File: src/rtl/buzzer_pkg.sv
// buzzer_pkg: shared types and helpers for the buzzer arbiter.
//   state_e  : arbiter FSM state (IDLE/ON/GAP, 2-bit encoding)
//   NUM_REQ  : number of alarm requesters (3)
//   TIMER_W  : width of the on/gap timers and the tone counter
//   onehot3  : 2-bit index -> 3-bit one-hot (0 for an out-of-range index)
//   inc3     : index + 1 modulo 3
package buzzer_pkg;

   localparam int NUM_REQ = 3;
   localparam int TIMER_W = 8;

   typedef enum logic [1:0] {
      IDLE = 2'd0,
      ON   = 2'd1,
      GAP  = 2'd2
   } state_e;

   function automatic logic [NUM_REQ-1:0] onehot3(input logic [1:0] idx);
      case (idx)
         2'd0:    onehot3 = 3'b001;
         2'd1:    onehot3 = 3'b010;
         2'd2:    onehot3 = 3'b100;
         default: onehot3 = 3'b000;
      endcase
   endfunction

   function automatic logic [1:0] inc3(input logic [1:0] idx);
      inc3 = (idx >= 2'd2) ? 2'd0 : idx + 2'd1;
   endfunction

endpackage

File: src/rtl/buzzer_arbiter_rr_pick3.sv
// rr_pick3: combinational winner selection among three pending requests.
//   pend_i : pending request bits
//   rr_i   : round-robin start index (absent in the fixed-priority build)
//   win_o  : index of the selected requester (0 when none)
//   vld_o  : a winner exists (pend_i != 0)
// Build option: BUZZER_ARB_FIXED_PRIO_EN selects lowest-index-wins instead
// of scanning from rr_i.
module rr_pick3
   import buzzer_pkg::*;
(
   input  logic [NUM_REQ-1:0] pend_i,
`ifndef BUZZER_ARB_FIXED_PRIO_EN
   input  logic [1:0]         rr_i,
`endif
   output logic [1:0]         win_o,
   output logic               vld_o
);

`ifdef BUZZER_ARB_FIXED_PRIO_EN
   always_comb begin
      win_o = 2'd0;
      vld_o = 1'b1;
      if      (pend_i[0]) win_o = 2'd0;
      else if (pend_i[1]) win_o = 2'd1;
      else if (pend_i[2]) win_o = 2'd2;
      else                vld_o = 1'b0;
   end
`else
   logic [1:0] c0, c1, c2;

   // Scan order rr, rr+1, rr+2 (mod 3); first set bit wins.
   always_comb begin
      c0    = rr_i;
      c1    = inc3(c0);
      c2    = inc3(c1);
      win_o = 2'd0;
      vld_o = 1'b1;
      if      (pend_i[c0]) win_o = c0;
      else if (pend_i[c1]) win_o = c1;
      else if (pend_i[c2]) win_o = c2;
      else                 vld_o = 1'b0;
   end
`endif

endmodule

File: src/rtl/buzzer_arbiter.sv
// buzzer_arbiter: shares one piezo pin between three alarm requesters.
// Rising edges on req_i latch sticky pending bits; requesters are granted one
// at a time for an ON_CYC-cycle tone burst followed by GAP_CYC silent cycles.
// The tone half-period is TONE_HALF << index, so pitch identifies the source.
//   clk, rst_n : clock, asynchronous active-low reset
//   ena        : global enable; low freezes every register
//   req_i      : per-requester alarm level
//   buzz_o     : square wave during a burst, 0 otherwise
//   grant_o    : one-hot requester being sounded
//   pend_o     : requested but not yet granted
//   busy_o     : high in ON or GAP
// Build option: BUZZER_ARB_FIXED_PRIO_EN replaces round-robin with fixed
// priority (requester 0 highest) and removes the rr pointer.
module buzzer_arbiter
   import buzzer_pkg::*;
#(
   parameter int ON_CYC    = 31,
   parameter int GAP_CYC   = 4,
   parameter int TONE_HALF = 2
) (
   input  logic               clk,
   input  logic               rst_n,
   input  logic               ena,
   input  logic [NUM_REQ-1:0] req_i,
   output logic               buzz_o,
   output logic [NUM_REQ-1:0] grant_o,
   output logic [NUM_REQ-1:0] pend_o,
   output logic               busy_o
);

   localparam logic [TIMER_W-1:0] ON_LOAD  = TIMER_W'(ON_CYC - 1);
   localparam logic [TIMER_W-1:0] GAP_LOAD = TIMER_W'(GAP_CYC - 1);
   localparam logic [TIMER_W-1:0] ONE      = TIMER_W'(1);

   state_e               state_q, state_d;
   logic                 buzz_q, buzz_d;
   logic [NUM_REQ-1:0]   grant_q, grant_d;
   logic [NUM_REQ-1:0]   pend_q, pend_d;
   logic [NUM_REQ-1:0]   prev_q;
   logic [TIMER_W-1:0]   on_q, on_d;
   logic [TIMER_W-1:0]   gap_q, gap_d;
   logic [TIMER_W-1:0]   tone_q, tone_d;
   logic [TIMER_W-1:0]   tone_lim;
   logic [1:0]           w_q, w_d;
   logic [NUM_REQ-1:0]   clr;
   logic [1:0]           win;
   logic                 win_vld;
`ifndef BUZZER_ARB_FIXED_PRIO_EN
   logic [1:0]           rr_q, rr_d;
`endif

   rr_pick3 u_pick (
      .pend_i (pend_q),
`ifndef BUZZER_ARB_FIXED_PRIO_EN
      .rr_i   (rr_q),
`endif
      .win_o  (win),
      .vld_o  (win_vld)
   );

   always_comb begin
      state_d  = state_q;
      buzz_d   = buzz_q;
      grant_d  = grant_q;
      on_d     = on_q;
      gap_d    = gap_q;
      tone_d   = tone_q;
      w_d      = w_q;
      clr      = '0;
`ifndef BUZZER_ARB_FIXED_PRIO_EN
      rr_d     = rr_q;
`endif
      tone_lim = (TIMER_W'(TONE_HALF) << w_q) - ONE;

      case (state_q)
         IDLE: begin
            if (win_vld) begin
               state_d = ON;
               grant_d = onehot3(win);
               clr     = onehot3(win);
               on_d    = ON_LOAD;
               tone_d  = '0;
               buzz_d  = 1'b1;
               w_d     = win;
`ifndef BUZZER_ARB_FIXED_PRIO_EN
               rr_d    = inc3(win);
`endif
            end
         end
         ON: begin
            if (tone_q == tone_lim) begin
               buzz_d = ~buzz_q;
               tone_d = '0;
            end else begin
               tone_d = tone_q + ONE;
            end
            if (on_q == '0) begin
               state_d = GAP;
               grant_d = '0;
               buzz_d  = 1'b0;
               tone_d  = '0;
               gap_d   = GAP_LOAD;
            end else begin
               on_d = on_q - ONE;
            end
         end
         GAP: begin
            if (gap_q == '0) state_d = IDLE;
            else             gap_d   = gap_q - ONE;
         end
         default: begin
            state_d = IDLE;
            grant_d = '0;
            buzz_d  = 1'b0;
            on_d    = '0;
            gap_d   = '0;
            tone_d  = '0;
         end
      endcase

      // Set after clear: an edge arriving on the grant cycle re-queues.
      pend_d = (pend_q & ~clr) | (req_i & ~prev_q);
   end

   always_ff @(posedge clk or negedge rst_n) begin
      if (!rst_n) begin
         state_q <= IDLE;
         buzz_q  <= 1'b0;
         grant_q <= '0;
         pend_q  <= '0;
         prev_q  <= '0;
         on_q    <= '0;
         gap_q   <= '0;
         tone_q  <= '0;
         w_q     <= '0;
`ifndef BUZZER_ARB_FIXED_PRIO_EN
         rr_q    <= '0;
`endif
      end else if (ena) begin
         state_q <= state_d;
         buzz_q  <= buzz_d;
         grant_q <= grant_d;
         pend_q  <= pend_d;
         prev_q  <= req_i;
         on_q    <= on_d;
         gap_q   <= gap_d;
         tone_q  <= tone_d;
         w_q     <= w_d;
`ifndef BUZZER_ARB_FIXED_PRIO_EN
         rr_q    <= rr_d;
`endif
      end
   end

   assign buzz_o  = buzz_q;
   assign grant_o = grant_q;
   assign pend_o  = pend_q;
   assign busy_o  = (state_q == ON) || (state_q == GAP);

endmodule

File: config.mk
export PLATFORM = asap7
export DESIGN_NAME = buzzer_arbiter
export DESIGN_NICKNAME = d
export VERILOG_FILES = /design/src/rtl/buzzer_pkg.sv /design/src/rtl/buzzer_arbiter_rr_pick3.sv /design/src/rtl/buzzer_arbiter.sv
export SDC_FILE = /design/constraint.sdc
export NUM_CORES = 1
export LEC_CHECK = 0
export ABC_AREA = 1
export BUFFER_PORTS_ARGS = -buffer_cell BUFx4_ASAP7_75t_R
export CAP_MARGIN = 25
export CORE_UTILIZATION = 56
export CORNER = TC
export DETAILED_ROUTE_END_ITERATION = 8
export GPL_TIMING_DRIVEN = 1
export PLACE_DENSITY = 0.79
export RECOVER_POWER = 100
export SYNTH_ARGS = -nofsm -noshare
export SYNTH_HDL_FRONTEND = slang
export SYNTH_SLANG_ARGS = --single-unit
File: constraint.sdc
# times in ps, capacitances in fF
create_clock -name clk -period 270 [get_ports clk]
set_input_delay 27 -clock clk [delete_from_list [all_inputs] [get_ports clk]]
set_output_delay 27 -clock clk [all_outputs]
set_load 2 [all_outputs]
==> results of run 1 <==
[layer usage]
layer / track usage [%] / share of wire (%)
M2: 18.2 / 36
M3: 19.0 / 54
M4: 1.64 / 7.3
M5: 2.09 / 2.5
M6: 0 / 0
M7: 0 / 0
[registers in the layout, indices dropped and copies added, names as in the netlist]
signal   cells
buzz_o       1
state_q      2
prev_q       3
pend_o       3
tone_q       8
rr_q         1
on_q         8
grant_o      3
gap_q        8
w_q          2
[metrics by stage]
step / utilization [%] / instances / area (um2) / TNS, ps / setup slack (ps)
detailed placement: 70.8 / 445 / 47.7 / -258 / -12.9
finish: 75.1 / 472 / 50.6 / -345 / -16.8
global route: 75.1 / 472 / 50.6 / -681 / -27.3
floorplan: - / 329 / 40.8 / -919 / -36.8
CTS: 74.4 / 467 / 50.1 / -317 / -14.9
global placement: 70.8 / 445 / 47.7 / -114 / -7.83
[where the power goes]
part / total (uW) / switching [uW] / leakage (uW) / internal (uW)
combinational: 889 / 474 / 0.0316 / 415
sequential: 273 / 50.8 / 0.00625 / 222
clock: 106 / 58.1 / 0.000964 / 48.2
[layout by cell type (no fill, tap or decap)]
cell type / instances
BUFx3: 54
OAI21x1: 51
INVx1: 41
DFFASRHQNx1: 39
TIEHIx1: 39
NOR2x1: 25
NAND2x1: 24
AO21x1: 16
BUFx4: 13
XOR2x2: 12
BUFx2: 12
OA21x2: 11
NAND3x1: 10
AND2x2: 10
AND3x1: 8
AOI21x1: 7
INVx2: 6
OR3x1: 6
BUFx6f: 6
NAND2x2: 4
INVx3: 3
OAI22x1: 3
NOR3x1: 3
XNOR2x2: 3
NOR2x2: 1
AND4x1: 1
OR2x2: 1
NOR3x2: 1
BUFx10: 1
BUFx8: 1
[timing repair]
item,in CTS,in global routing
pin swaps,14,9
hold endpoints to repair,41,0
resized for setup,7,4
setup buffers,9,6
cloned,0,0
endpoints found under the setup margin,36,37
hold buffers,5,0
[area by class of cell]
cell class | count | area share [%]
multi-input combinational | 197 | 43.1
sequential | 39 | 29.2
timing repair buffer | 80 | 14.7
inverter | 49 | 4.52
tap | 60 | 3.46
tie | 39 | 3.37
clock buffer | 7 | 1.47
clock inverter | 1 | 0.144
[cell families after synthesis]
family	Yosys count	share of synthesized area [%]
AO/OA/AOI/OAI	88	24.9
XOR/XNOR	15	6.15
buffers and inverters	54	7.08
flip-flops	39	37.8
other	1	0.112
AND/OR/NAND/NOR	94	24.0
[synth_stat cells]
master,n,area [um2]
XNOR2x2,3,0.481
DFFASRHQNx1,39,14.8
BUFx4f,1,0.117
TIEHIx1,1,0.0437
AND3x1,8,0.700
AND2x2,10,0.875
OR2x2,1,0.0875
NOR2x1,26,2.27
BUFx6f,2,0.292
INVx2,3,0.175
AND4x1,1,0.102
OAI21x1,51,5.95
NAND2x1,26,2.27
AO21x1,16,1.40
NAND3x1,10,1.60
INVx3,1,0.0729
AOI21x1,7,0.816
NOR3x1,4,0.642
OR3x1,6,0.525
INVx1,45,1.97
NAND2x2,2,0.292
XOR2x2,12,1.92
BUFx2,2,0.146
OAI22x1,3,0.437
OA21x2,11,1.12
[critical path, delay by kind of cell (launching register included)]
kind / cells / cell delay (ps)
and+or+nand+nor: 1 / 20
AOI/OAI and AO/OA: 4 / 98
DFF: 1 / 86
buffers and inverters: 3 / 61
[final timing paths]
path,start,endpoint,depth (start not counted)
setup / recovery,w_q[0]$_DFFE_PN0P_,tone_q[3]$_DFFE_PN0P_,8
setup reg to reg,w_q[0]$_DFFE_PN0P_,tone_q[3]$_DFFE_PN0P_,8
hold reg to reg,grant_o[2]$_DFFE_PN0P_,grant_o[2]$_DFFE_PN0P_,1
max in group asynchronous,rst_n,on_q[5]$_DFFE_PN0P_,4
hold / removal,ena,prev_q[1]$_DFFE_PN0P_,2
min in group asynchronous,rst_n,on_q[6]$_DFFE_PN0P_,3
==> reports/qor.yml, run 1 <==
run_status: "finished, violations left"
violations: "setup timing"
cts_tree: "done"
r2r_setup_slack_ps: -17
routed_via_density: 6.06
syn-instance-count: 291
cts.clk_slew.worst_paths_ps: 38
nets: 417
dr_total_vias: 2861
ff_latch_area_um2: 14.8
crit_required_ps: 307
worstPathMaxFanout: 13
final-hold-violation-count: 0
path_common_cell: "OAI21x1"
io_pins: 14
fmaxAchievable_mhz: 3490
finalCritPeriodShare_pct: 106
nFillCells: 345
portBuffers: 13
dieArea_um2: 107
ys_types: 25
power_density_nw_per_um2: 25100
crit_path_top_delay_cell: "DFFASRHQNx1"
coreArea_um2: 67.4
synth_seq_cells: 39
slew_headroom_pct: 53.9
crit_type: "flip-flop to flip-flop"
m3_length_um: 386
grt_max_degree: 34
die_h_um: 10.4
yosysWarnings: 1
clock_path_buffers: 2
leakagePower_uw: 0.0388
setup_violations: 34
first_global_vias: 2778
ir_drop_mv: 7.19
multi_input_area_um2: 21.8
cts_buffers: 5
avgSynthCellArea_um2: 0.134
finalWeightedCongestion: 0.568
syn_area_um2: 39.1
cts.sinks: 39
grt_pass1_wl_um: 1210
fin_total_pwr_uw: 1270
drive_above_1_share_pct: 33.7
dr_wl_m4_um: 52
period_needed_ps: 287
n_antenna_cell: 0
max_stage_delay_ps: 86
placementRows: 30
yosysSeqAreaShare_pct: 37.8
area_delta_synth_final_pct: 29.4
min_path_type: "input pin to flip-flop"
initial_core_util_pct: 58.1
hpwl_um: 532
worstMarginPinSlew_ps: 147
grt.total_usage_pct: 8.50
cap_violations: 0
antenna_left: 0
drt_pass1_iterations: 3
overflow: 0
clk_latency_ps: 55
m2Wirelength_um: 256
drt_iter0_markers: 49
totalWireLength_um: 713
drv_slew: 0
die_x_um: 10.4
root_buffer: "BUFx2"
worstSetupStartpointType: "flip-flop"
rsz0062_at_grt: "yes"
holdWs_ps: 4.06
critPathArrivalTime_ps: 324
h-tree-depth: 2
cp_cell_sequence: "INVx3, AO21x1, OAI21x1, NOR3x1, AOI21x1, INVx2, BUFx6f, OAI21x1"
fin_ws_ps: -16.8
end_kind: "flip-flop"
drc: 0
final.setup_skew_ps: 6.03
wire_per_inst_um: 1.51
Power figures use the tool's default switching activity.
==> run 2: changes to the inputs <==
--- a/config.mk
+++ b/config.mk
@@ -10,10 +10,10 @@
 export CAP_MARGIN = 25
 export CORE_UTILIZATION = 56
 export CORNER = TC
+export CTS_CLUSTER_SIZE = 25
 export DETAILED_ROUTE_END_ITERATION = 8
 export GPL_TIMING_DRIVEN = 1
 export PLACE_DENSITY = 0.79
-export RECOVER_POWER = 100
 export SYNTH_ARGS = -nofsm -noshare
 export SYNTH_HDL_FRONTEND = slang
 export SYNTH_SLANG_ARGS = --single-unit
==> run 2 against run 1 <==
The run still ends with setup timing unresolved. Combinational power about the same. Sequential cell count unchanged. Via count unchanged. Design area up 0.17%. Worst hold slack about the same. Clock skew about the same. Fmax about the same. Critical path depth unchanged. Setup slack about the same. Clock power about the same.
==> reports/qor.yml, run 2 (same netlist as run 1, synthesis figures left out) <==
run_status: "finished, violations left"
violations: "setup timing"
grt_max_degree: 34
dr_wl_m4_um: 52
m2Wirelength_um: 256
drive_above_1_share_pct: 33.7
ff_latch_area_um2: 14.8
overflow: 0
final-hold-violation-count: 0
hpwl_um: 532
power_density_nw_per_um2: 25100
largestRegisters: "gap_q (8), on_q (8), tone_q (8)"
finalCritPeriodShare_pct: 106
cap_violations: 0
cts_tree: "done"
die_h_um: 10.4
nFillCells: 345
path_common_cell: "OAI21x1"
critPathArrivalTime_ps: 324
final_cell_mix: "BUFx3 (55), OAI21x1 (51), INVx1 (41), DFFASRHQNx1 (39), TIEHIx1 (39)"
crit_path_top_delay_cell: "DFFASRHQNx1"
stdcell_count: 472
r2r_setup_slack_ps: -17
die_x_um: 10.4
area_delta_synth_final_pct: 29.6
portBuffers: 13
end_kind: "flip-flop"
totalWireLength_um: 713
cts.sinks: 39
initial_core_util_pct: 58.1
drt_iter0_markers: 49
clk_latency_ps: 55
io_pins: 14
finalWeightedCongestion: 0.568
root_buffer: "BUFx2"
worstMarginPinSlew_ps: 90.3
nets: 417
worstSetupStartpointType: "flip-flop"
wire_per_inst_um: 1.51
fin_ws_ps: -16.8
clock_path_buffers: 2
cts.clk_slew.worst_paths_ps: 38
placementRows: 30
ir_drop_mv: 7.19
cp_cell_sequence: "INVx3, AO21x1, OAI21x1, NOR3x1, AOI21x1, INVx2, BUFx6f, OAI21x1"
coreArea_um2: 67.4
crit_type: "flip-flop to flip-flop"
cts_buffers: 5
cp_top_family: "compound AO/OA/AOI/OAI gates"
leakagePower_uw: 0.0390
grt_pass1_wl_um: 1210
setup_violations: 34
rsz0062_at_grt: "yes"
dp.cells: 445
dieArea_um2: 107
fmaxAchievable_mhz: 3490
worstPathMaxFanout: 13
grt.total_usage_pct: 8.50
first_global_vias: 2778
min_path_type: "input pin to flip-flop"
routed_via_density: 6.06
drv_slew: 0
path_buf_inv: 3
crit_required_ps: 307
n_antenna_cell: 0
drc: 0
h-tree-depth: 2
m3_length_um: 386
final_util_pct: 75.2
dr_total_vias: 2861
period_needed_ps: 287
multi_input_area_um2: 21.8
slew_headroom_pct: 71.8
antenna_left: 0
max_stage_delay_ps: 86
drt_pass1_iterations: 3
final_common_cell: "BUFx3"
tns_ps: -345
final.setup_skew_ps: 6.03
## run 2: changes by cell type in the layout (fill, tap and decap cells not counted)
cell,change
BUFx6f,+1
BUFx3,+1
BUFx2,-2
## run 2: path summary, 6_finish.rpt
kind	from	to	cells after the start
max	w_q[0]$_DFFE_PN0P_	tone_q[3]$_DFFE_PN0P_	8
max in group asynchronous	rst_n	on_q[5]$_DFFE_PN0P_	4
min in group asynchronous	rst_n	on_q[6]$_DFFE_PN0P_	3
min	ena	prev_q[1]$_DFFE_PN0P_	2
max reg2reg	w_q[0]$_DFFE_PN0P_	tone_q[3]$_DFFE_PN0P_	8
min reg2reg	grant_o[2]$_DFFE_PN0P_	grant_o[2]$_DFFE_PN0P_	1
## run 2: routing by layer
| layer | track usage, % | vias up | share of wire, % |
|---|---|---|---|
| M1 | - | 1138 | - |
| M2 | 18.2 | 1571 | 36 |
| M3 | 19.0 | 135 | 54 |
| M4 | 1.64 | 17 | 7.3 |
| M5 | 2.09 | 0 | 2.5 |
| M6 | 0 | 0 | 0 |
| M7 | 0 | - | 0 |
## run 2: what timing repair did
action,4_1_cts,5_1_grt
hold buffers,5,0
hold endpoints to repair,41,0
cloned,0,0
gates resized for setup,7,4
pin swaps,14,9
endpoints found under the setup margin,36,37
setup buffers,9,6
## run 2: metrics by stage
stage               hold WS (ps)  power, uW  setup WS, ps  area (um2)
global placement            50.4       1090         -7.83        47.7
finish                      4.05       1270         -16.8        50.7
detailed placement          49.6       1100         -12.9        47.7
CTS                         3.69       1250         -14.9        50.1
floorplan                   5.84        872         -36.8        40.8
global route                3.16       1320         -27.3        50.7
## run 2: final cells by class
| type | count | share of cell area (%) |
|---|---|---|
| Clock buffer | 7 | 1.47 |
| Clock inverter | 1 | 0.144 |
| Inverter | 49 | 4.52 |
| Multi-Input combinational cell | 197 | 43.0 |
| Sequential cell | 39 | 29.2 |
| Tap cell | 60 | 3.45 |
| Tie cell | 39 | 3.37 |
| Timing Repair Buffer | 80 | 14.8 |
## run 2: report_power, final
| part | switching, uW | total [uW] | internal (uW) | leakage [uW] |
|---|---|---|---|---|
| clock network | 58.1 | 106 | 48.2 | 0.000964 |
| logic | 474 | 892 | 417 | 0.0318 |
| registers | 51.5 | 273 | 222 | 0.00625 |
